## config.mk

```make
export PLATFORM = ihp-sg13g2
export DESIGN_NAME = arith_result_accumulator
export DESIGN_NICKNAME = d
export VERILOG_FILES = /design/src/rtl/arith_result_accumulator.sv
export SDC_FILE = /design/constraint.sdc
export NUM_CORES = 1
export LEC_CHECK = 0
export CAP_MARGIN = 20
export CORE_UTILIZATION = 55
export DETAILED_ROUTE_END_ITERATION = 10
export DONT_BUFFER_PORTS = 1
export PLACE_DENSITY = 0.72
export SLEW_MARGIN = 0
export SYNTH_ARGS = -nofsm -noshare
export SYNTH_HDL_FRONTEND = slang
export SYNTH_SLANG_ARGS = --single-unit
```

## constraint.sdc

```tcl
create_clock -name clk -period 1.6 [get_ports clk]
set_clock_uncertainty 0.05 [all_clocks]
set_input_delay 0.32 -clock clk [delete_from_list [all_inputs] [get_ports clk]]
set_output_delay 0.32 -clock clk [all_outputs]
set_load 0.03 [all_outputs]
```

## src/rtl/arith_result_accumulator.sv

```systemverilog
// Batch accumulator for 6-bit add/multiply results: sums NUM_OPS beats modulo
// 2^ACC_W and presents the total with sticky overflow and mixed-kind flags.
module arith_result_accumulator #(
  parameter int unsigned NUM_OPS = 8,
  parameter int unsigned ACC_W   = 8,
  localparam int unsigned CNT_W  = $clog2(NUM_OPS + 1)
) (
  input  logic             clk,
  input  logic             rst,
  input  logic             clear,
  input  logic             in_valid,
  output logic             in_ready,
  input  logic [5:0]       in_data,
  input  logic             in_is_sum,
  output logic             out_valid,
  input  logic             out_ready,
  output logic [ACC_W-1:0] out_acc,
  output logic [CNT_W-1:0] out_count,
  output logic             out_overflow,
  output logic             out_mixed
);

  typedef enum logic [1:0] {
    S_IDLE,
    S_ACC,
    S_DONE
  } state_t;

  state_t           state;
  logic [ACC_W-1:0] acc;
  logic [CNT_W-1:0] count;
  logic             overflow;
  logic             mixed;
  logic             kind;

  logic             accept;
  logic [ACC_W-1:0] data_ext;
  logic [ACC_W:0]   sum;
  logic [CNT_W-1:0] count_nxt;
  logic             last_beat;

  assign in_ready  = (state != S_DONE) & ~clear & ~rst;
  assign accept    = in_valid & in_ready;
  assign data_ext  = {{(ACC_W - 6){1'b0}}, in_data};
  assign sum       = {1'b0, acc} + {1'b0, data_ext};
  assign count_nxt = count + CNT_W'(1);
  assign last_beat = (count_nxt == CNT_W'(NUM_OPS));

  // Outputs come straight from state/registers; nothing combinational reaches them.
  assign out_valid    = (state == S_DONE);
  assign out_acc      = acc;
  assign out_count    = count;
  assign out_overflow = overflow;
  assign out_mixed    = mixed;

  always_ff @(posedge clk) begin
    if (rst || clear) begin
      state    <= S_IDLE;
      acc      <= '0;
      count    <= '0;
      overflow <= 1'b0;
      mixed    <= 1'b0;
      kind     <= 1'b0;
    end else begin
      case (state)
        S_IDLE: begin
          if (accept) begin
            acc      <= data_ext;
            count    <= CNT_W'(1);
            kind     <= in_is_sum;
            overflow <= 1'b0;
            mixed    <= 1'b0;
            state    <= (NUM_OPS == 1) ? S_DONE : S_ACC;
          end
        end
        S_ACC: begin
          if (accept) begin
            acc      <= sum[ACC_W-1:0];
            overflow <= overflow | sum[ACC_W];
            mixed    <= mixed | (in_is_sum != kind);
            count    <= count_nxt;
            if (last_beat) state <= S_DONE;
          end
        end
        S_DONE: begin
          if (out_ready) state <= S_IDLE;
        end
        default: state <= S_IDLE;
      endcase
    end
  end

endmodule

```

==> Word level (Yosys, flattened, before mapping) <==
Index checks and enable logic that the tools add are counted.
{ "op_classes": {"mux": 16, "add_sub_neg": 2, "n_mul": 0, "bitwise": 7, "shift": 0, "n_lt_le_gt_ge": 0, "div_mod_pow": 0, "eq_ne": 9, "reduce_logical": 6} }
{ "op_table": {"columns": ["cell", "count"], "rows": [
  ["$mux 8", 2],
  ["$pmux 8 s2", 1],
  ["$add 8x6->9", 1],
  ["$mux 2", 4],
  ["$mux 4", 2],
  ["$ne 2x2->1 const B", 4],
  ["$pmux 4 s2", 1],
  ["$pmux 2 s3", 1],
  ["$add 4x1->4 const B", 1],
  ["$eq 4x4->1 const B", 1],
  ["$pmux 1 s2", 2],
  ["$reduce_and 4->1", 1],
  ["$and 1x1->1", 3],
  ["$mux 1", 3],
  ["$reduce_and 3->1", 1],
  ["$eq 2x1->1 const B", 1],
  ["$eq 2x2->1 const B", 1],
  ["$logic_not 2->1", 1],
  ["$ne 2x1->1 const B", 1],
  ["$not 1->1", 2],
  ["$or 1x1->1", 2],
  ["$reduce_and 2->1", 1],
  ["$reduce_bool 2->1", 1],
  ["$logic_or 1x1->1", 1],
  ["$ne 1x1->1", 1]
]} }
{ "word_totals": {"mem_bits_ro": 0, "output_inout_bits": 16, "register_bits": 17, "ram_bits": 0, "mem_count": 0, "elab_cells": 46, "latch_bits": 0} }

==> Logic depth before layout (Yosys ltp) <==
Gate-level depths: netlist of run 1.
{ "depth": {"ltp_word": 6, "ltp_mapped": 8, "ltp_nobuf": 6} }

==> Least setup slack after synthesis of run 1 <==
No wires, ideal clock.
{ "synth_path": {"path_type": "register to register", "from": "register acc[0], in the netlist out_acc[0]", "to": "register acc[5], in the netlist out_acc[5]", "setup_slack_ns": 0.329, "setup_ns": 0.120, "t_arrival_ns": 1.101, "path_stages_with_launch": 7, "path_cell_list": "dfrbpq_1 -> a21o_1 -> and3_1 -> a221oi_1 -> or3_1 -> mux2_1 -> and4_1"} }
{ "synth_between": {"elab_chain_len": 3} }
{ "synth_lines": {"columns": ["element", "line", "text"], "rows": [
  ["start, declared", "30", "logic [ACC_W-1:0] acc;"],
  ["start signal, assigned", "68", "acc <= data_ext;"],
  ["start signal, assigned", "78", "acc <= sum[ACC_W-1:0];"],
  ["$add 8x6->9", "45", "assign sum = {1'b0, acc} + {1'b0, data_ext};"],
  ["$mux 8", "77", "if (accept) begin"],
  ["$pmux 8 s2", "65", "case (state)"]
]} }
Every way passes these cells. The select of a mux whose other input is x is not followed.
A chain may end at the register's enable or synchronous reset.

==> Worst setup path in the final report of run 1 <==
{ "layout_path": {"from": "register acc[0], in the netlist out_acc[0]", "to": "register acc[7], in the netlist out_acc[7]"} }
The elaborated chain is that of the path after synthesis.

==> metrics, run 1 <==
worst path required time 1.61 ns; Syn. warnings 1; area grow syn2layout 8.28%; fin nets 202; Filler cells 206; leading area contributor after synthesis dfrbpq_1; mean post-synth cell area 13.9 µm²; worst path arrival time 1.39 ns; GPL Wtd Cong around 0.50; most frequent CP cell nor2_1; Tcrit/Tclk final 0.861; Initial Util 0.583; Logic pwr share 0.088; unrepaired setup endpoints after global routing false; via/cell ratio 6.35; Die Ht 98.8 µm; Post-Syn Area between 0.002 and 0.0025 mm²; DRT Wirelength 4310 µm; commonest cells in the synthesized netlist nor2_1, dfrbpq_1, a21oi_1; CP delay by family, top simple AND/OR/NAND/NOR gates; DRC 0; max-fanout violation count 0; Tap Cells 0; # resized after CTS 0; Metal3 wire length 1870 µm; largest family of logic cells by synthesized area simple AND/OR/NAND/NOR gates; max_cap viols 0; dpl hpwl 3480 µm; CTS buffer count 5; Top FF cell, synth dfrbpq_1; Sum Neg Setup Slack 0 ns; CP Buf/Inv Count 1; VDD IR max 1.69 mV; Rows 16; die width a little under 100 µm; Critical Path End Type register; crit-path cells buf_1 -> nand3_1 -> nor2_1 -> nor3_1 -> nor4_1 -> xnor2_1 -> nor2_1; first-pass iteration count of the detailed router 4; Distinct cells, synth 32; R2R Setup Slk 0.22 ns; Sw Pwr 159 µW; CORE AREA ~0.0038 mm²; routed length per instance ~23 µm; Sink Count 17; WL Metal4 163 µm; P_int 670 µW; Vias approximately 1,200; Hold EP kind$_SDFFE_PP0P_; post-synthesis compound-gate area fraction 0.184; Hold Path Depth 2; Final min period 1.38 ns; RR Endpoint out_acc[7]$_SDFFE_PP0P_; number of global-route vias before repair 1,170; ranking of synthesized cells by area dfrbpq_1, nor2_1, a21oi_1, o21ai_1, nand2_1; initial antenna violation count 0; largest net degree at the start of global routing 11; Overall Global Routing Usage 0.0689; clk buf depth 2; slowest CP cell nor4_1; post-synthesis mux area share 0.0406; first-pass GRT wire length between 7000 and 8000 µm; Root Buffer buf_2; TritonCTS clock tree done; CTS H-Tree Depth 2; Reg clk slew, reported paths 0.06 ns; synthesized flop and latch total 17; starting DRC count in detailed routing 100; share of layout cells above drive strength 1 0.0471; Simple-Gate Fraction of Synth Area 0.307; Worst Hold Class in -> reg; hold violation count in the final report 0; post-synthesis xor/xnor area fraction 0.0325; Synth top area share 0.373; fmax 0.726 GHz; worst reg2reg path depth 7; Final ANT Viol Nets 0; clock share of power 0.206; Slew Limit Fails 0; FF-to-FF Start out_acc[0]$_SDFFE_PP0P_; die area 0.00975 mm²; wire length on Metal2 2270 µm; sequential area share after synthesis 0.373; Clock Latency Late Sink about 0.20 ns; I/O Buffers 0; Worst Min Path Start in_is_sum; most numerous cell in the Yosys netlist nor2_1; hold_buf cts 0; Max-slew headroom 0.877; Post-CTS Setup Bufs 0; status completed; Worst Tran Pin Value 0.308 ns; gr ovfl total 0; Seq pwr share 0.706; post-layout util 0.632; Setup crit start kind register; final setup fails 0; CP peak stage delay about 0.23 ns; ANT cells 0; # IOs 28; Sw Share 0.192; CP Max Fanout 5; power per cell area 343 mW/mm²; leakage power 0.0958 µW; WS Path Type reg -> reg; Syn Inst Count 161
[cells in the final DEF, fill, tap and decap left out, types with 2 or more instances in the layout]
master,netlist,final
xor2_1,3,3
nand2_1,13,13
a22oi_1,7,7
nand3b_1,2,2
buf_2,2,5
a21oi_1,15,15
mux2_1,5,5
buf_1,2,12
xnor2_1,2,2
o21ai_1,13,13
inv_1,10,13
a21o_1,3,3
a221oi_1,3,3
or2_1,2,2
and4_1,2,2
nand4_1,2,2
nor3_1,9,9
and3_1,3,3
nor4_1,3,3
nor2_1,23,23
dfrbpq_1,17,17
tiehi,1,17
nand3_1,9,9
[worst reg2reg max path, stage by stage (launching register included)]
cell      delay, ns
dfrbpq_1       0.20
buf_1          0.20
nand3_1        0.15
nor2_1         0.14
nor3_1         0.09
nor4_1         0.23
xnor2_1        0.14
nor2_1         0.05
[per-stage QoR]
| step | power (µW) | hold WS (ns) | instance area (µm²) | worst slack (ns) | instances |
|---|---|---|---|---|---|
| after detailed placement | 667 | 0.254 | 2360 | 0.242 | 183 |
| after global placement | 665 | 0.254 | 2360 | 0.254 | 183 |
| after global routing | 867 | 0.155 | 2420 | 0.0629 | 191 |
| after floorplan | 656 | 0.238 | 2350 | 0.329 | 177 |
| after CTS | 834 | 0.182 | 2420 | 0.221 | 191 |
| final | 829 | 0.195 | 2420 | 0.222 | 191 |
[logic make-up (layout without fill, tap and decap cells)]
| kind of cell | Yosys count | in the layout |
|---|---|---|
| buffers and inverters | 16 | 30 |
| muxes | 5 | 5 |
| AOI/OAI and AO/OA | 41 | 41 |
| and+or+nand+nor | 76 | 76 |
| other | 1 | 17 |
| xor gates and xnor gates | 5 | 5 |
| DFF | 17 | 17 |
[layout make-up]
class | instances | area (µm²) | area share
Inverter | 10 | 54.4 | 0.0225
Multi-Input combinational cell | 127 | 1260 | 0.521
Clock inverter | 3 | 16.3 | 0.00675
Clock buffer | 5 | 45.4 | 0.0187
Tie cell | 17 | 123 | 0.0510
Sequential cell | 17 | 833 | 0.344
Timing Repair Buffer | 12 | 87.1 | 0.0360
[power by group through the flow]
stage          clock, µW  sequential, µW  combinational, µW
3_3_place_gp           0             596               69.7
5_1_grt              200             585               82.3
3_5_place_dp           0             596               71.5
2_1_floorplan          0             597               58.9
4_1_cts              176             585               71.9
6_report             171             586               72.8
[worst max path at each step]
| stage | from | end | cells after the start |
|---|---|---|---|
| 2_1_floorplan | out_acc[0]$_SDFFE_PP0P_ | out_acc[5]$_SDFFE_PP0P_ | 6 |
| 3_3_place_gp | rst | out_acc[3]$_SDFFE_PP0P_ | 7 |
| 3_5_place_dp | rst | out_acc[3]$_SDFFE_PP0P_ | 7 |
| 4_1_cts | out_acc[0]$_SDFFE_PP0P_ | out_acc[7]$_SDFFE_PP0P_ | 7 |
| 5_1_grt | out_acc[0]$_SDFFE_PP0P_ | out_overflow$_SDFFE_PP0P_ | 7 |
| 6_report | out_acc[0]$_SDFFE_PP0P_ | out_acc[7]$_SDFFE_PP0P_ | 7 |
[flip-flops by register name (all words and copies together) (netlist names)]
name and flops:
kind 1, out_acc 8, out_count 4, out_mixed 1
out_overflow 1, state 2
[metal layers]
layer | vias to the layer above | share of wire | track usage
Metal1 | 626 | - | -
Metal4 | 2 | 0.038 | 0
Metal3 | 37 | 0.43 | 0.108
Metal5 | - | 0.00070 | 0
Metal2 | 548 | 0.53 | 0.176
No activity file was read; power rests on OpenSTA's default activity.
==> run 2, diff against run 1 <==
Settings changed: MAX_ROUTING_LAYER set to Metal4.
Clock period 1.6 ns to 1.7 ns, I/O delays scaled along.
==> metrics, run 2 (synthesized netlist as in run 1, its figures left out) <==
CTS H-Tree Depth 2 (unchanged); Post-CTS Setup Bufs 0 (unchanged); worst path arrival time 1.45 ns (was 1.39 ns); hold_buf cts 0 (unchanged); Slew Limit Fails 0 (unchanged); unrepaired setup endpoints after global routing false (unchanged); most common cell after layout, fill and taps aside nor2_1 (unchanged); post-layout util 0.626 (was 0.632); initial antenna violation count 0 (unchanged); hold violation count in the final report 0 (unchanged); via/cell ratio 6.16 (was 6.35); Hold Worst Slack 0.200 ns (was 0.195 ns); starting DRC count in detailed routing 173 (was 100); CORE AREA 0.00383 mm² (unchanged); routed length per instance 22.6 µm (was 22.5 µm); Tap Cells 0 (unchanged); leakage power 0.0967 µW (was 0.0958 µW); GPL Wtd Cong 0.628 (was 0.496); Max-slew headroom 0.873 (was 0.877); Critical Path End Type register (unchanged); status completed (unchanged); CTS buffer count 5 (unchanged); largest net degree at the start of global routing 11 (unchanged); most frequent cells in the layout nor2_1, dfrbpq_1, tiehi (unchanged); DRC 0 (unchanged); I/O Buffers 0 (unchanged); number of global-route vias before repair 1,141 (was 1,170); Tcrit/Tclk final 0.842 (was 0.861); die width 98.8 µm (unchanged); Die Ht 98.8 µm (unchanged); Root Buffer buf_2 (unchanged); dpl hpwl 3300 µm (was 3480 µm); final setup fails 0 (unchanged); area grow syn2layout 7.31% (was 8.28%); Final min period 1.43 ns (was 1.38 ns); number of flip-flops in the largest register 8 (unchanged); Overall Global Routing Usage 0.0932 (was 0.0689); Worst Tran Pin Value 0.319 ns (was 0.308 ns); max_cap viols 0 (unchanged); Initial Util 0.583 (unchanged); Reg clk slew, reported paths 0.06 ns (about the same); worst path required time 1.72 ns (was 1.61 ns); ANT cells 0 (unchanged); Worst Hold Class in -> reg (unchanged); Sum Neg Setup Slack 0 ns (unchanged); CP Max Fanout 7 (was 5); Rows 16 (unchanged); TritonCTS clock tree done (unchanged); WS Path Type reg -> reg (unchanged); gr ovfl total 0 (unchanged); max-fanout violation count 0 (unchanged); share of layout cells above drive strength 1 0.0479 (was 0.0471); fmax 0.699 GHz (was 0.726 GHz); DRT Wirelength 4250 µm (was 4310 µm); Setup crit start kind register (unchanged); Clock Latency Late Sink 0.20 ns (about the same); Vias 1,159 (was 1,213); # IOs 28 (unchanged); clk buf depth 2 (unchanged); VDD IR max 2.74 mV (was 1.69 mV); first-pass iteration count of the detailed router 4 (unchanged); power per cell area 325 mW/mm² (was 343 mW/mm²); Sink Count 17 (unchanged); Final ANT Viol Nets 0 (unchanged); first-pass GRT wire length 6990 µm (was 7210 µm); die area 0.00975 mm² (unchanged); # resized after CTS 0 (unchanged); fin nets 199 (was 202)
run 2: cell types whose count changed in the layout (fill, tap and decap cells not counted):
cell / previous run / this run
buf_1: 12 / 9
run 2: cell type report:
class	count	area, µm²
inverters	10	54.4
fillers	206	1430
clock buffers	5	45.4
clock inverters	3	16.3
repair buffers	9	65.3
multi-input cells	127	1260
flip-flops and latches	17	833
tie cells	17	123
run 2: path summary, 6_finish.rpt:
check                   startpoint                      end  slack, ns  cells after the start
max          state[1]$_SDFFE_PP0P_  out_acc[7]$_SDFFE_PP0P_       0.27                      6
min                      in_is_sum        kind$_SDFFE_PP0P_       0.20                      2
max reg2reg  state[1]$_SDFFE_PP0P_  out_acc[7]$_SDFFE_PP0P_       0.27                      6
min reg2reg      kind$_SDFFE_PP0P_        kind$_SDFFE_PP0P_       0.28                      2
run 2: where the power goes:
| group | switching, µW | total (µW) | internal [µW] |
|---|---|---|---|
| Sequential | 7.80 | 553 | 545 |
| Clock | 98.2 | 162 | 63.8 |
| Combinational | 44.0 | 65.8 | 21.7 |
run 2: metal layers:
| metal | routed length (µm) | global-route usage | part of all wire |
|---|---|---|---|
| Metal5 | 0 | - | 0 |
| Metal4 | 150 | 0.000513 | 0.035 |
| Metal3 | 1850 | 0.102 | 0.43 |
| Metal2 | 2250 | 0.174 | 0.53 |
run 2: worst max-delay path, stage by stage, from the launching register on:
cell and delay, ns:
dfrbpq_1 0.24, nand2b_1 0.18, nor2_1 0.27, nand3_1 0.16
nor4_1 0.21, xnor2_1 0.14, nor2_1 0.05
run 2: stage by stage:
step / setup slack, ns / total power (µW) / area (µm²) / instances
after detailed placement: 0.176 / 626 / 2340 / 180
after global placement: 0.205 / 625 / 2340 / 180
after floorplan: 0.429 / 617 / 2350 / 177
after CTS: 0.287 / 787 / 2400 / 188
after global routing: 0.108 / 814 / 2400 / 188
final: 0.268 / 780 / 2400 / 188
==> run 3, diff against run 2 <==
Clock period 1.7 ns to 1.4 ns, I/O delays scaled along.
==> metrics, run 3 (synthesized netlist as in run 1, its figures left out) <==
Logic pwr share 0.092 (was 0.084); Vias 1,232 (was 1,159); starting DRC count in detailed routing 168 (was 173); Die Ht 98.8 µm (unchanged); Tap Cells 0 (unchanged); leakage power 0.0926 µW (was 0.0967 µW); CTS buffer count 5 (unchanged); ANT cells 0 (unchanged); Setup crit start kind register (unchanged); Sw Share 0.192 (about the same); final setup fails 0 (unchanged); Clock Latency Late Sink 0.20 ns (about the same); status completed (unchanged); CORE AREA 0.00383 mm² (unchanged); most common cell after layout, fill and taps aside nor2_1 (unchanged); Post-CTS Setup Bufs 0 (unchanged); CP delay by family, top simple AND/OR/NAND/NOR gates (unchanged); Sw Pwr 183 µW (was 150 µW); fmax a little under 0.8 GHz; most frequent cells in the layout nor2_1, dfrbpq_1, tiehi (unchanged); share of layout cells above drive strength 1 0.0561 (was 0.0479); register area 833 µm² (unchanged); Sink Count 17 (unchanged); DRC 0 (unchanged); area of the multi-input gates 0.00126 mm² (about the same); non-filler cells, final 196 (was 188); first-pass GRT wire length 7410 µm (was 6990 µm); # IOs 28 (unchanged); slowest CP cell nor2_1 (unchanged); clk buf depth 2 (unchanged); area grow syn2layout 10.1% (was 7.31%); I/O Buffers 0 (unchanged); worst path required time 1.07 ns (was 1.72 ns); Seq pwr share 0.703 (was 0.708); gr ovfl total 0 (unchanged); WS Path Type reg -> out (was reg -> reg); Worst Hold Class in -> reg (unchanged); Rows 16 (unchanged); VDD IR max 4.42 mV (was 2.74 mV); Slew Limit Fails 0 (unchanged); worst path arrival time 0.93 ns (was 1.45 ns); largest net degree at the start of global routing 11 (unchanged); Final min period 1.26 ns; number of global-route vias before repair 1,200 (was 1,141); CP peak stage delay 0.25 ns (was 0.27 ns); dpl hpwl 3610 µm (was 3300 µm); Inst Count DP 188 (was 180); DRT Wirelength 4460 µm (was 4250 µm); wire length on Metal2 2310 µm (was 2250 µm); Overall Global Routing Usage 0.0969 (was 0.0932); clock share of power 0.205 (was 0.208); die area 0.00975 mm² (unchanged); TritonCTS clock tree done (unchanged); initial antenna violation count 0 (unchanged); Root Buffer buf_2 (unchanged); Tcrit/Tclk final 0.899; Reg clk slew, reported paths 0.07 ns (was 0.06 ns); R2R Setup Slk 0.14 ns (was 0.27 ns); Worst Tran Pin Value 0.296 ns (was 0.319 ns); crit-path cells buf_1 -> nor2b_1 -> nor2_1 (was nand2b_1 -> nor2_1 -> nand3_1 -> nor4_1 -> xnor2_1 -> nor2_1); Final ANT Viol Nets 0 (unchanged); WL Metal4 306 µm (was 150 µm); Initial Util 0.583 (unchanged); P_int 768 µW (was 630 µW); number of flip-flops in the largest register 8 (unchanged); Critical Path End Type output port (was register); CTS H-Tree Depth 2 (unchanged); unrepaired setup endpoints after global routing false (unchanged); Filler cells 208 (was 206); max-fanout violation count 0 (unchanged); fin nets 207 (was 199); hold violation count in the final report 0 (unchanged); first-pass iteration count of the detailed router 4 (unchanged); CP Max Fanout 8 (was 7); Max-slew headroom 0.882 (was 0.873); GPL Wtd Cong 0.613 (was 0.628); max_cap viols 0 (unchanged); routed length per instance 22.8 µm (was 22.6 µm); via/cell ratio 6.29 (was 6.16); CP Buf/Inv Count 1 (was 0); Metal3 wire length 1850 µm (about the same); die width 98.8 µm (unchanged); power per cell area 386 mW/mm² (was 325 mW/mm²); Sum Neg Setup Slack 0 ns (unchanged)
run 3: cell types whose count changed in the layout (fill, tap and decap cells not counted), sizes merged:
cell  previous run  this run
buf             14        22
run 3: cell type report:
type	instances	area share
Multi-Input combinational cell	127	0.514
Clock buffer	5	0.0184
Clock inverter	3	0.00663
Sequential cell	17	0.338
Timing Repair Buffer	17	0.0508
Inverter	10	0.0221
Tie cell	17	0.0501
run 3: metal layers:
| layer | share of wire | vias up | GRT usage |
|---|---|---|---|
| Metal2 | 0.52 | 537 | 0.185 |
| Metal4 | 0.069 | 0 | 0.00411 |
| Metal1 | - | 638 | - |
| Metal3 | 0.41 | 57 | 0.100 |
| Metal5 | 0 | - | - |
run 3: worst paths after layout:
| path | cells after the start | startpoint | endpoint |
|---|---|---|---|
| worst max-delay path | 3 | state[0]$_SDFFE_PP0P_ | in_ready |
| worst min-delay path | 2 | in_is_sum | kind$_SDFFE_PP0P_ |
| worst max register to register | 6 | out_acc[0]$_SDFFE_PP0P_ | out_acc[5]$_SDFFE_PP0P_ |
| worst min register to register | 2 | kind$_SDFFE_PP0P_ | kind$_SDFFE_PP0P_ |
run 3: power by group through the flow:
stage,sequential (µW),combinational (µW),clock [µW]
global route,668,99.9,220
detailed placement,680,86.0,0
floorplan,682,67.3,0
CTS,668,86.5,203
global placement,679,83.3,0
finish,668,87.7,194
run 3: metrics by stage:
| step | instance area [µm²] | utilization | power [µW] | hold WS [ns] | setup slack, ns |
|---|---|---|---|---|---|
| floorplan | 2350 | - | 749 | 0.238 | 0.129 |
| CTS | 2460 | 0.642 | 957 | 0.141 | 0.127 |
| detailed placement | 2400 | 0.625 | 766 | 0.269 | 0.0904 |
| global placement | 2400 | 0.625 | 763 | 0.253 | 0.125 |
| finish | 2460 | 0.643 | 951 | 0.148 | 0.141 |
| global route | 2460 | 0.643 | 988 | 0.145 | 0.0262 |
run 3: repair_timing:
| item | in CTS | in global routing |
|---|---|---|
| hold buffers | 0 | 0 |
| setup endpoints to repair | 0 | 2 |
| resized for setup | 0 | 1 |
